===== src/rtl/mmc1_pkg.sv =====
// Shared types and constants for the MMC1 serial-load controller and its bank mapper.
package mmc1_pkg;

    typedef enum logic [1:0] {
        SEL_CTRL = 2'b00,
        SEL_CHR0 = 2'b01,
        SEL_CHR1 = 2'b10,
        SEL_PRG  = 2'b11
    } reg_sel_e;

    // ctrl[3:2]: both 0x codes select 32 KiB switching
    localparam logic [1:0] PRG_MODE_32K_A     = 2'b00;
    localparam logic [1:0] PRG_MODE_32K_B     = 2'b01;
    localparam logic [1:0] PRG_MODE_FIX_FIRST = 2'b10;
    localparam logic [1:0] PRG_MODE_FIX_LAST  = 2'b11;

    localparam logic [1:0] MIR_ONE_LO = 2'b00;
    localparam logic [1:0] MIR_ONE_HI = 2'b01;
    localparam logic [1:0] MIR_VERT   = 2'b10;
    localparam logic [1:0] MIR_HORZ   = 2'b11;

    localparam logic [4:0] CTRL_RST_DEFAULT = 5'h0C;
    localparam logic [2:0] SHIFT_LAST       = 3'd4;

endpackage


===== src/rtl/mmc1_bank_mux.sv =====
// Combinational PRG/CHR bank, mirroring and PRG-RAM enable decode from the MMC1 registers.
module mmc1_bank_mux
    import mmc1_pkg::*;
(
    input  logic [4:0] ctrl_i,
    input  logic [4:0] chr0_i,
    input  logic [4:0] chr1_i,
    input  logic [4:0] prg_i,
    input  logic       cpu_a14_i,
    input  logic       ppu_a12_i,
    input  logic       ppu_a11_i,
    input  logic       ppu_a10_i,
    output logic [3:0] prg_a_o,
    output logic [4:0] chr_a_o,
    output logic       ciram_a10_o,
    output logic       wram_ce_n_o
);

    // PRG bank select by mode
    always_comb begin
        prg_a_o = {prg_i[3:1], cpu_a14_i};
        case (ctrl_i[3:2])
            PRG_MODE_FIX_FIRST: prg_a_o = cpu_a14_i ? prg_i[3:0] : 4'h0;
            PRG_MODE_FIX_LAST:  prg_a_o = cpu_a14_i ? 4'hF : prg_i[3:0];
            default:            prg_a_o = {prg_i[3:1], cpu_a14_i};
        endcase
    end

    // CHR bank select: 8 KiB or two independent 4 KiB banks
    always_comb begin
        chr_a_o = {chr0_i[4:1], ppu_a12_i};
        if (ctrl_i[4]) begin
            chr_a_o = ppu_a12_i ? chr1_i : chr0_i;
        end else begin
            chr_a_o = {chr0_i[4:1], ppu_a12_i};
        end
    end

    // Nametable mirroring
    always_comb begin
        ciram_a10_o = 1'b0;
        case (ctrl_i[1:0])
            MIR_ONE_LO: ciram_a10_o = 1'b0;
            MIR_ONE_HI: ciram_a10_o = 1'b1;
            MIR_VERT:   ciram_a10_o = ppu_a10_i;
            MIR_HORZ:   ciram_a10_o = ppu_a11_i;
            default:    ciram_a10_o = 1'b0;
        endcase
    end

    assign wram_ce_n_o = prg_i[4];

endmodule


===== src/rtl/mmc1_load_ctrl.sv =====
// MMC1 serial register loader: 5-bit shift-in over consecutive CPU writes, plus bank mapping.
module mmc1_load_ctrl
    import mmc1_pkg::*;
#(
    parameter logic [4:0] CTRL_RST = CTRL_RST_DEFAULT
) (
    input  logic       ck,
    input  logic       nres,
    input  logic       cpu_we,
    input  logic       cpu_a14,
    input  logic       cpu_a13,
    input  logic       cpu_d0,
    input  logic       cpu_d7,
    input  logic       ppu_a12,
    input  logic       ppu_a11,
    input  logic       ppu_a10,
    output logic [4:0] ctrl,
    output logic [4:0] chr0,
    output logic [4:0] chr1,
    output logic [4:0] prg,
    output logic       load_stb,
    output logic [3:0] prg_a,
    output logic [4:0] chr_a,
    output logic       ciram_a10,
    output logic       wram_ce_n
);

    logic       we_d_q;
    logic [3:0] sr_q, sr_d;
    logic [2:0] cnt_q, cnt_d;
    logic [4:0] ctrl_q, ctrl_d;
    logic [4:0] chr0_q, chr0_d;
    logic [4:0] chr1_q, chr1_d;
    logic [4:0] prg_q, prg_d;
    logic       load_stb_q, load_stb_d;
    logic       acc_s;
    logic [2:0] cnt_eff_s;
    logic [4:0] commit_s;

    // Write acceptance, serial shift and register commit
    always_comb begin
        // Writes on consecutive cycles are a single CPU access; only the first counts
        acc_s      = cpu_we & ~we_d_q;
        cnt_eff_s  = (cnt_q > SHIFT_LAST) ? 3'd0 : cnt_q;
        commit_s   = {cpu_d0, sr_q};
        sr_d       = sr_q;
        cnt_d      = cnt_eff_s;
        ctrl_d     = ctrl_q;
        chr0_d     = chr0_q;
        chr1_d     = chr1_q;
        prg_d      = prg_q;
        load_stb_d = 1'b0;
        if (acc_s) begin
            if (cpu_d7) begin
                sr_d   = 4'h0;
                cnt_d  = 3'd0;
                ctrl_d = ctrl_q | CTRL_RST;
            end else if (cnt_eff_s == SHIFT_LAST) begin
                sr_d       = 4'h0;
                cnt_d      = 3'd0;
                load_stb_d = 1'b1;
                case (reg_sel_e'({cpu_a14, cpu_a13}))
                    SEL_CTRL: ctrl_d = commit_s;
                    SEL_CHR0: chr0_d = commit_s;
                    SEL_CHR1: chr1_d = commit_s;
                    SEL_PRG:  prg_d  = commit_s;
                    default:  ctrl_d = ctrl_q;
                endcase
            end else begin
                sr_d  = {cpu_d0, sr_q[3:1]};
                cnt_d = cnt_eff_s + 3'd1;
            end
        end else begin
            sr_d = sr_q;
        end
    end

    // State registers
    always_ff @(posedge ck or negedge nres) begin
        if (!nres) begin
            we_d_q     <= 1'b0;
            sr_q       <= 4'h0;
            cnt_q      <= 3'd0;
            ctrl_q     <= CTRL_RST;
            chr0_q     <= 5'h00;
            chr1_q     <= 5'h00;
            prg_q      <= 5'h00;
            load_stb_q <= 1'b0;
        end else begin
            we_d_q     <= cpu_we;
            sr_q       <= sr_d;
            cnt_q      <= cnt_d;
            ctrl_q     <= ctrl_d;
            chr0_q     <= chr0_d;
            chr1_q     <= chr1_d;
            prg_q      <= prg_d;
            load_stb_q <= load_stb_d;
        end
    end

    assign ctrl     = ctrl_q;
    assign chr0     = chr0_q;
    assign chr1     = chr1_q;
    assign prg      = prg_q;
    assign load_stb = load_stb_q;

    mmc1_bank_mux u_bank_mux (
        .ctrl_i      (ctrl_q),
        .chr0_i      (chr0_q),
        .chr1_i      (chr1_q),
        .prg_i       (prg_q),
        .cpu_a14_i   (cpu_a14),
        .ppu_a12_i   (ppu_a12),
        .ppu_a11_i   (ppu_a11),
        .ppu_a10_i   (ppu_a10),
        .prg_a_o     (prg_a),
        .chr_a_o     (chr_a),
        .ciram_a10_o (ciram_a10),
        .wram_ce_n_o (wram_ce_n)
    );

endmodule


===== config.mk =====
export PLATFORM = ihp-sg13g2
export DESIGN_NAME = mmc1_load_ctrl
export DESIGN_NICKNAME = d
export VERILOG_FILES = /design/src/rtl/mmc1_pkg.sv /design/src/rtl/mmc1_bank_mux.sv /design/src/rtl/mmc1_load_ctrl.sv
export SDC_FILE = /design/constraint.sdc
export NUM_CORES = 1
export LEC_CHECK = 0
export ABC_CLOCK_PERIOD_IN_PS = 1300
export BUFFER_PORTS_ARGS = -buffer_cell sg13g2_buf_4
export CAP_MARGIN = 30
export CORE_MARGIN = 20
export CORE_UTILIZATION = 47
export DETAILED_ROUTE_END_ITERATION = 7
export PLACE_DENSITY = 0.77
export SYNTH_ARGS = -nofsm -noshare
export SYNTH_HDL_FRONTEND = slang
export SYNTH_HIERARCHICAL = 1
export SYNTH_SLANG_ARGS = --single-unit

===== constraint.sdc =====
create_clock -name ck -period 1.3 [get_ports ck]
set_clock_uncertainty 0.2 [all_clocks]
set_input_delay 0.065 -clock ck [delete_from_list [all_inputs] [get_ports ck]]
set_output_delay 0.065 -clock ck [all_outputs]
set_load 0.01 [all_outputs]

===== ihp-sg13g2_excerpts/config.mk =====
# From ihp-sg13g2/config.mk (excerpt)
# A value set with ?= is a default, which the design's own settings replace.
export DONT_USE_CELLS += \
sg13g2_lgcp_1 \
sg13g2_sighold \
sg13g2_slgcp_1 \
sg13g2_dfrbp_2
export CORE_MARGIN ?= 17.5
export PLACE_DENSITY ?= 0.65
export MIN_ROUTING_LAYER    ?= Metal2
export MAX_ROUTING_LAYER    ?= Metal5

===== ihp-sg13g2_excerpts/tech.lef =====
# From ihp-sg13g2/lef/sg13g2_tech.lef (excerpt)
LAYER Metal1
  TYPE ROUTING ;
  DIRECTION HORIZONTAL ;
  PITCH 0.42 ;
  WIDTH 0.16 ;
END Metal1
LAYER Metal2
  TYPE ROUTING ;
  DIRECTION VERTICAL ;
  PITCH 0.48 ;
  WIDTH 0.20 ;
END Metal2
LAYER Metal3
  TYPE ROUTING ;
  DIRECTION HORIZONTAL ;
  PITCH 0.42 ;
  WIDTH 0.20 ;
END Metal3
LAYER Metal4
  TYPE ROUTING ;
  DIRECTION VERTICAL ;
  PITCH 0.48 ;
  WIDTH 0.20 ;
END Metal4
LAYER Metal5
  TYPE ROUTING ;
  DIRECTION HORIZONTAL ;
  PITCH 0.42 ;
  WIDTH 0.20 ;
END Metal5
# From ihp-sg13g2/lef/sg13g2_stdcell.lef (excerpt)
SITE CoreSite
  CLASS CORE ;
  SIZE 0.48 BY 3.78 ;
END CoreSite

===== ihp-sg13g2_excerpts/setRC.tcl =====
# From ihp-sg13g2/setRC.tcl (excerpt)
# kohm/um and pF/um, for estimates until the routed wires are extracted.
set_layer_rc -layer Metal2 -resistance 2.53519E-03 -capacitance 1.69121E-04
set_layer_rc -layer Metal3 -resistance 1.54329E-03 -capacitance 1.82832E-04
set_layer_rc -layer Metal4 -resistance 6.31424E-04 -capacitance 1.66454E-04
set_layer_rc -layer Metal5 -resistance 6.84051E-04 -capacitance 8.57431E-05
set_wire_rc -signal -resistance 2.07259E-03 -capacitance 1.73072E-04
set_wire_rc -clock -resistance 2.48603E-03 -capacitance 1.44812E-04

===== ihp-sg13g2_excerpts/cells.lib =====
/* An excerpt, not the whole library; the values are those that the flow read. Cells: for some kinds
   of gate, the type with the most instances after synthesis. It also covers part of the worst setup
   path after synthesis. Some of that path's arcs have their delay table, with only the index points
   near the path's slews and loads. Of an arc's conditions, only those that set its delay on the
   path are kept. Further tables are examples, with their first few index points only. Everything
   else is left out. */
/* ihp-sg13g2/lib/sg13g2_stdcell_typ_1p20V_25C.lib */
library (sg13g2_stdcell_typ_1p20V_25C) {
  delay_model : table_lookup;
  capacitive_load_unit (1,pf);
  leakage_power_unit : "1pW";
  time_unit : "1ns";
  voltage_unit : "1V";
  nom_temperature : 25;
  nom_voltage : 1.2;
  operating_conditions (sg13g2_stdcell_typ_1p20V_25C) {
    process : 1;
    temperature : 25;
    voltage : 1.2;
  }
  power_lut_template (POWER_7x7ds1) {
    variable_1 : input_transition_time;
    variable_2 : total_output_net_capacitance;
  }
  lu_table_template (TIMING_DELAY_7x7ds1) {
    variable_1 : input_net_transition;
    variable_2 : total_output_net_capacitance;
  }
  power_lut_template (passive_POWER_7x1ds1) {
    variable_1 : input_transition_time;
  }
  cell (sg13g2_a21oi_1) {
    area : 9.072;
    cell_leakage_power : 114.477;
    pin (Y) {
      direction : "output";
      function : "!((A1*A2)+B1)";
    }
    pin (A1) {
      direction : "input";
      capacitance : 0.00301392;
    }
    pin (A2) {
      direction : "input";
      capacitance : 0.00304949;
    }
    pin (B1) {
      direction : "input";
      capacitance : 0.00287829;
    }
  }
  cell (sg13g2_and3_1) {
    area : 12.7008;
    pin (X) {
      direction : "output";
      function : "(A*B*C)";
      timing () {
        related_pin : "C";
        timing_sense : positive_unate;
        timing_type : combinational;
        cell_rise (TIMING_DELAY_7x7ds1) {
          index_1 ("0.0186, 0.0966, 0.174");
          index_2 ("0.001, 0.0234");
          values ( \
            "0.102966, 0.178324", \
            "0.132, 0.208011", \
            "0.152779, 0.230248" \
          );
        }
      }
    }
    pin (A) {
      direction : "input";
      capacitance : 0.00253572;
    }
    pin (B) {
      direction : "input";
      capacitance : 0.00251441;
    }
    pin (C) {
      direction : "input";
      capacitance : 0.00252248;
    }
  }
  cell (sg13g2_dfrbpq_1) {
    area : 48.9888;
    cell_leakage_power : 510.516;
    pin (Q) {
      direction : "output";
      function : "IQ";
      timing () {
        related_pin : "CLK";
        timing_sense : non_unate;
        timing_type : rising_edge;
        cell_fall (TIMING_DELAY_7x7ds1) {
          index_1 ("0.0186, 0.0966, 0.174");
          index_2 ("0.001, 0.0234");
          values ( \
            "0.154285, 0.209118", \
            "0.191894, 0.246853", \
            "0.217177, 0.272107" \
          );
        }
      }
    }
    pin (CLK) {
      direction : "input";
      capacitance : 0.00276968;
      internal_power () {
        rise_power (passive_POWER_7x1ds1) {
          index_1 ("0.0186, 0.0966");
          values ( \
            "0.0110468, 0.0106605" \
          );
        }
      }
    }
    pin (D) {
      direction : "input";
      capacitance : 0.00141962;
    }
    pin (RESET_B) {
      direction : "input";
      capacitance : 0.00508666;
    }
    ff (IQ,IQN) {
      clear : "RESET_B'";
      clocked_on : "CLK";
      next_state : "D";
    }
  }
  cell (sg13g2_mux2_1) {
    area : 18.144;
    cell_leakage_power : 246.339;
    pin (X) {
      direction : "output";
      function : "(!S*A0)+(S*A1)";
      timing () {
        related_pin : "S";
        timing_sense : negative_unate;
        timing_type : combinational;
        when : "(A0 * !A1)";
        cell_fall (TIMING_DELAY_7x7ds1) {
          index_1 ("0.0186, 0.0966");
          index_2 ("0.001, 0.0234");
          values ( \
            "0.138607, 0.204684", \
            "0.171992, 0.237997" \
          );
        }
      }
      internal_power () {
        related_pin : "S";
        rise_power (POWER_7x7ds1) {
          index_1 ("0.0186, 0.0966, 0.174");
          index_2 ("0.001, 0.0234");
          values ( \
            "0.00907677, 0.00945737", \
            "0.00898543, 0.00934673", \
            "0.00895423, 0.00924473" \
          );
        }
      }
    }
    pin (A0) {
      direction : "input";
      capacitance : 0.00278055;
    }
    pin (A1) {
      direction : "input";
      capacitance : 0.00288461;
    }
    pin (S) {
      direction : "input";
      capacitance : 0.00505031;
    }
  }
  cell (sg13g2_nor2_1) {
    area : 7.2576;
    cell_leakage_power : 82.9235;
    pin (Y) {
      direction : "output";
      function : "!(A+B)";
      timing () {
        related_pin : "A";
        timing_sense : negative_unate;
        timing_type : combinational;
        cell_rise (TIMING_DELAY_7x7ds1) {
          index_1 ("0.0186, 0.0966");
          index_2 ("0.001, 0.0234, 0.039");
          values ( \
            "0.0419479, 0.172917, 0.262696", \
            "0.0656106, 0.20404, 0.294121" \
          );
        }
      }
    }
    pin (A) {
      direction : "input";
      capacitance : 0.00304068;
    }
    pin (B) {
      direction : "input";
      capacitance : 0.00291906;
    }
  }
  cell (sg13g2_o21ai_1) {
    area : 9.072;
    cell_leakage_power : 126.64;
    pin (Y) {
      direction : "output";
      function : "!((A1+A2)*B1)";
    }
    pin (A1) {
      direction : "input";
      capacitance : 0.00337155;
    }
    pin (A2) {
      direction : "input";
      capacitance : 0.0033406;
    }
    pin (B1) {
      direction : "input";
      capacitance : 0.00320963;
    }
  }
}

# Word-level counts from Yosys, hierarchy flattened
# Index checks and enable logic that the tools add are counted.
dict set report totals {
  register_bits 29
  input_bits 10
  word_cells 50
}
dict set report op_classes {
  add_sub_neg 1
  magnitude_cmp 1
  n_eq_ne 9
  n_mux 18
  bitwise_logic 3
  reduce_logical 9
}
# op count
set op_table {}
lappend op_table {{4-bit 2-to-1 mux} 7}
lappend op_table {{4-bit AND reduction} 4}
lappend op_table {{2-bit == test (second input constant)} 6}
lappend op_table {{3-bit 2-to-1 mux} 4}
lappend op_table {{5-bit 2-to-1 mux} 2}
lappend op_table {{4-bit case mux with 2 select lines} 1}
lappend op_table {{2-bit by 1-bit == test with 1-bit output (second input constant)} 2}
lappend op_table {{2-bit zero test} 2}
lappend op_table {{1-bit case mux with 4 select lines} 1}
lappend op_table {{2-bit nonzero test} 2}
lappend op_table {{3-bit by 1-bit adder with 3-bit output (second input constant)} 1}
lappend op_table {{3-bit == test (second input constant)} 1}
lappend op_table {{3-bit > comparator (second input constant)} 1}
lappend op_table {{1-bit 2-to-1 mux} 3}
lappend op_table {{3-bit AND reduction} 1}
lappend op_table {{1-bit inverter} 2}
lappend op_table {{1-bit AND} 1}

# Depth between registers and ports, before layout
dict set report logic_depth {
  word_depth 6
  mapped_depth 6
  depth_no_buf 4
}

# By module
# The synthesis kept the hierarchy.
# module instances cells_per_inst area_each_um2 seq_area_each_um2
set by_module_without_submodules {}
lappend by_module_without_submodules {mmc1_load_ctrl 1 91 2166.4 1420.7}
lappend by_module_without_submodules {mmc1_bank_mux 1 26 264.9 0.0}

# Least setup slack after synthesis
# No wires, ideal clock.
dict set report synth_timing {
  kind {register to register}
  from {reg cnt_q[1]}
  to {reg prg_q[2], in the netlist prg[2]}
  setup_time_ns 0.122
  t_arrival_ns 0.903
  t_required_ns 0.978
  path_slack_ns 0.075
  path_stages_with_launch 7
  path_buffers 2
  path_cell_list {dfrbpq_1 -> nor2_1 -> and4_1 -> buf_4 -> and3_1 -> buf_8 -> mux2_1}
}
dict set report synth_via {
  elab_chain_cells 4
}
# item line
set synth_rtl {}
lappend synth_rtl {{start: declaration} mmc1_load_ctrl.sv:30} ;# logic [2:0] cnt_q, cnt_d;
lappend synth_rtl {{start signal: assignment} mmc1_load_ctrl.sv:92} ;# cnt_q <= cnt_d;
lappend synth_rtl {{3-bit > comparator} mmc1_load_ctrl.sv:44} ;# cnt_eff_s = (cnt_q > SHIFT_LAST) ? 3'd0 : cnt_q;
lappend synth_rtl {{3-bit 2-to-1 mux (*)} mmc1_load_ctrl.sv:44}
lappend synth_rtl {{3-bit == test (*)} mmc1_load_ctrl.sv:58} ;# end else if (cnt_eff_s == SHIFT_LAST) begin
lappend synth_rtl {{4-bit AND reduction (no source line) (*)} n/a}
lappend synth_rtl {{end signal: assignment} mmc1_load_ctrl.sv:96} ;# prg_q <= prg_d;
lappend synth_rtl {{end: declaration} mmc1_load_ctrl.sv:34} ;# logic [4:0] prg_q, prg_d;
# Mark *: on every way between the ends. The rest lies on a longest branch, timed or not.
# A chain may end at the register's enable or synchronous reset.

# Worst setup path in the final report
dict set report layout_timing {
  from {reg cnt_q[1]}
  to {reg prg_q[0], in the netlist prg[0]}
}
# Same word-level chain as after synthesis.

# Use of the excerpt's cells after synthesis
# lib_cell count area_um2
set synth_cell_usage {}
lappend synth_cell_usage {dfrbpq_1 29 1420.7}
lappend synth_cell_usage {mux2_1 22 399.2}
lappend synth_cell_usage {a21oi_1 10 90.7}
lappend synth_cell_usage {nor2_1 10 72.6}
lappend synth_cell_usage {o21ai_1 9 81.6}
lappend synth_cell_usage {and3_1 1 12.7}
lappend synth_cell_usage {{other types (14)} 36 353.8}
lappend synth_cell_usage {{all cells} 117 2431.3}

# Worst setup path after synthesis, arc by arc
# No wires, ideal clock.
dict set report synth_path_start {
  kind {register to register}
  launch_clock_arrival_ns 0.0000
}
# lib_cell arc edge_in_out in_slew_ns fanout output_load_pF arc_delay_ns out_arrival_ns
set synth_path_arcs {}
lappend synth_path_arcs {dfrbpq_1 CLK->Q rise->fall 0.0000 4 0.0119 0.1720 0.1720}
lappend synth_path_arcs {nor2_1 A->Y fall->rise 0.0457 3 0.0088 0.0966 0.2686}
lappend synth_path_arcs {and4_1 D->X rise->rise 0.0934 1 0.0039 0.1771 0.4456}
lappend synth_path_arcs {buf_4 A->X rise->rise 0.0427 5 0.0159 0.0960 0.5416}
lappend synth_path_arcs {and3_1 C->X rise->rise 0.0342 1 0.0087 0.1348 0.6763}
lappend synth_path_arcs {buf_8 A->X rise->rise 0.0538 5 0.0255 0.0826 0.7589}
lappend synth_path_arcs {mux2_1 S->X rise->fall 0.0278 1 0.0014 0.1438 0.9027}
dict set report synth_capture {
  t_arrival_ns 0.9027
  t_required_ns 0.9780
  path_slack_ns 0.0753
}

==> out/qor.txt <==
Status = complete, no violations
Yosys reg bits = 29
Post-synth cell types = 20
Most used DFF post-synth = dfrbpq_1
Number of synthesis warnings = 4
Clock root cell = buf_4
Mapped Cells = 117
Worst Max-Slew Pin Slew = 0.228 ns
Detailed-routing wirelength on Metal2 = 2.76 mm
Max IR drop VDD = 7.47 mV
Switching pwr = 304 uW
CP Max Fanout = 5
Final Setup Violations = 0
CP delay by family, top = simple AND/OR/NAND/NOR gates
Fillers = 219
First-pass DRT Iterations = 4
Hold Crit Class = in2reg
Routability cong. = 0.521
Power, Total = 1890 uW
Die Y = 112 um
H-tree Lvls = 3
HP Start = cpu_we
Comb power frac = 7.2%
RSZ-0062 raised after global routing = no
Antenna Violating Nets Remaining = 0
DIE WIDTH = 112 um
Row cnt = 18
DRC = 0
Placed insts = 162
Ant diodes = 0
Startpoint Class = flip-flop
Hpwl dp = 3.87 mm
Max-cap viol count = 0
Critical path origin = cnt_q[1]
Final WL = 5.04 mm
Internal power = 1580 uW
Setup CP Type = reg2reg
Area growth syn-to-layout = 35.8%
Crit path buf inv count = 0
Buffer depth of the longest clock path = 2
Tcrit/Tclk final = 94.7%
Grt total ovfl = 0
Drt initial violations = 66
DR vias = 1,103
Initial core utilization = 50.0%
Worst path max stage delay = 0.23 ns
Sequential area share after synthesis = 58.4%
TritonCTS clock tree = done
Max Clk Rate = 812 MHz
Later-pin clock latency in the skew report = 0.22 ns
Num CTS Buffers = 9
Core Box Area = 0.00487 mm2
Final Critical Period = 1.23 ns
Tapcells = 0
Syn Area/Cell = 20.8 um2
Layout Nets = 191
Drt wl/cell = 27.7 um
Total Routing Usage GR = 5.92%
Slew HR = 90.9%
Pin count of the biggest net entering global routing = 9
Post-Syn Nets = 127
Cell Area, Synth = 0.00243 mm2
First-pass GRT wire length = 7.75 mm
FF-to-FF Start = cnt_q[1]
Fin Setup TNS = 0 ns
Leak = 0.127 uW
Post-route cell area = 0.00330 mm2
Reg power frac = 67.4%
Fraction of layout cells with a size suffix above 1 = 31.3%
Final hold violations = 0
Worst path required time = 1.19 ns
Clk pin slew, worst setup/hold paths = 0.04 ns
Crit path cell chain = nor2_1, and4_2, and3_2, mux2_1
Metal3 WL = 2.10 mm
Clock power share = 25.4%
DR WL Metal4 = 144 um
Boundary Pins = 42
Clock sink count = 29
Crit path arrival time = 1.12 ns
Critical Path End Type = flip-flop
Vias per cell = 6.06
Pwr/cell area = 571 mW/mm2
Vias in the first global route = 1,118
Switch share = 16.1%
Crit-path slowest cell = and4_2
I/O Buffers = 41
Max-fanout violation count = 0
Post-CTS Setup Inserts = 0
Die footprint = 0.0125 mm2
Max-slew violations = 0
Non-filler cells, final = 182
Initial antenna violation count = 0
Placed inst area = 0.00302 mm2
==> power groups by stage <==
stage,clock (uW),combinational (uW),sequential (uW)
after detailed placement,0,122,1280
after global placement,0,118,1280
after CTS,485,134,1270
after global routing,526,147,1270
final,479,135,1270
after floorplan,0,47.2,1280
==> kinds of logic (layout without fill, tap and decap cells) <==
| kind of cell | count (synthesis) | after routing | share of synthesized area, % |
|---|---|---|---|
| AOI/OAI and AO/OA | 20 | 20 | 7.54 |
| buffers and inverters | 10 | 75 | 4.18 |
| DFF | 29 | 29 | 58.4 |
| muxes | 22 | 22 | 16.4 |
| and+or+nand+nor | 36 | 36 | 13.4 |
==> final timing paths <==
path | slack (ns) | to | depth (start not counted)
setup / recovery | 0.07 | prg[0] | 4
hold / removal | 0.06 | sr_q[1] | 4
min in group asynchronous | 0.22 | cnt_q[2] | 2
setup reg to reg | 0.07 | prg[0] | 4
hold reg to reg | 0.09 | ctrl[3] | 2
max in group asynchronous | 0.38 | ctrl[0] | 3
==> state kept, by name, summed over array words and instances, names as in the netlist <==
| signal | count |
|---|---|
| sr_q | 4 |
| load_stb | 1 |
| ctrl | 5 |
| cnt_q | 3 |
| prg | 5 |
| chr1 | 5 |
| we_d_q | 1 |
| chr0 | 5 |
==> what timing repair did <==
item / 4_1_cts / 5_1_grt
endpoints found under the setup margin: 0 / 6
resized for setup: 0 / 3
hold endpoints to repair: 21 / 3
hold buffers: 7 / 1
==> layout by cell type (no fill, tap or decap), drive strengths merged <==
master / Yosys / layout
buf: 5 / 59
dfrbpq: 29 / 29
mux2: 22 / 22
a21oi: 10 / 10
nor2: 10 / 10
o21ai: 9 / 9
inv: 5 / 8
dlygate4sd3: 0 / 8
nand2: 8 / 8
nand3: 5 / 5
nor2b: 4 / 4
nand2b: 3 / 3
nand3b: 3 / 3
a22oi: 1 / 1
and4: 1 / 1
and3: 1 / 1
nand4: 1 / 1
==> worst min-delay path: cells and delay by family <==
kind | cells | cell delay (ns)
AOI/OAI and AO/OA | 1 | 0.09
and+or+nand+nor | 1 | 0.08
buffers and inverters | 2 | 0.18
==> through the flow <==
| stage | setup WS (ns) | utilization [%] | hold WS, ns |
|---|---|---|---|
| floorplan | 0.0753 | - | -0.103 |
| global placement | 0.0992 | 62.0 | -0.0365 |
| detailed placement | 0.0379 | 62.0 | -0.0348 |
| CTS | 0.0330 | 67.4 | 0.0233 |
| global route | 0.0166 | 67.9 | 0.0720 |
| finish | 0.0684 | 67.9 | 0.0600 |
==> synth_stat cells (2+ instances only) <==
cell type | number | area, um2
nand3b_1 | 3 | 38.1
a21oi_1 | 10 | 90.7
buf_4 | 3 | 43.5
nand2_2 | 2 | 21.8
mux2_1 | 22 | 399
nand2_1 | 6 | 43.5
nor2b_1 | 3 | 27.2
nand3_1 | 5 | 45.4
dfrbpq_1 | 29 | 1420
nand2b_1 | 3 | 27.2
nor2_1 | 10 | 72.6
o21ai_1 | 9 | 81.6
inv_1 | 5 | 27.2
==> layout make-up <==
class	instances	area (um2)	area share (%)
clock buffers	9	131	3.96
repair buffers	58	793	24.0
inverters	5	27.2	0.824
clock inverters	3	16.3	0.495
flip-flops and latches	29	1420	43.0
multi-input cells	78	914	27.7
==> layer usage <==
layer / GRT usage (%) / up-vias / share of wire (%)
Metal1: - / 563 / -
Metal2: 16.4 / 509 / 55
Metal3: 8.26 / 27 / 42
Metal4: 0.157 / 4 / 2.9
Metal5: 0 / - / 0.54
(Power assumes the default switching activity.)
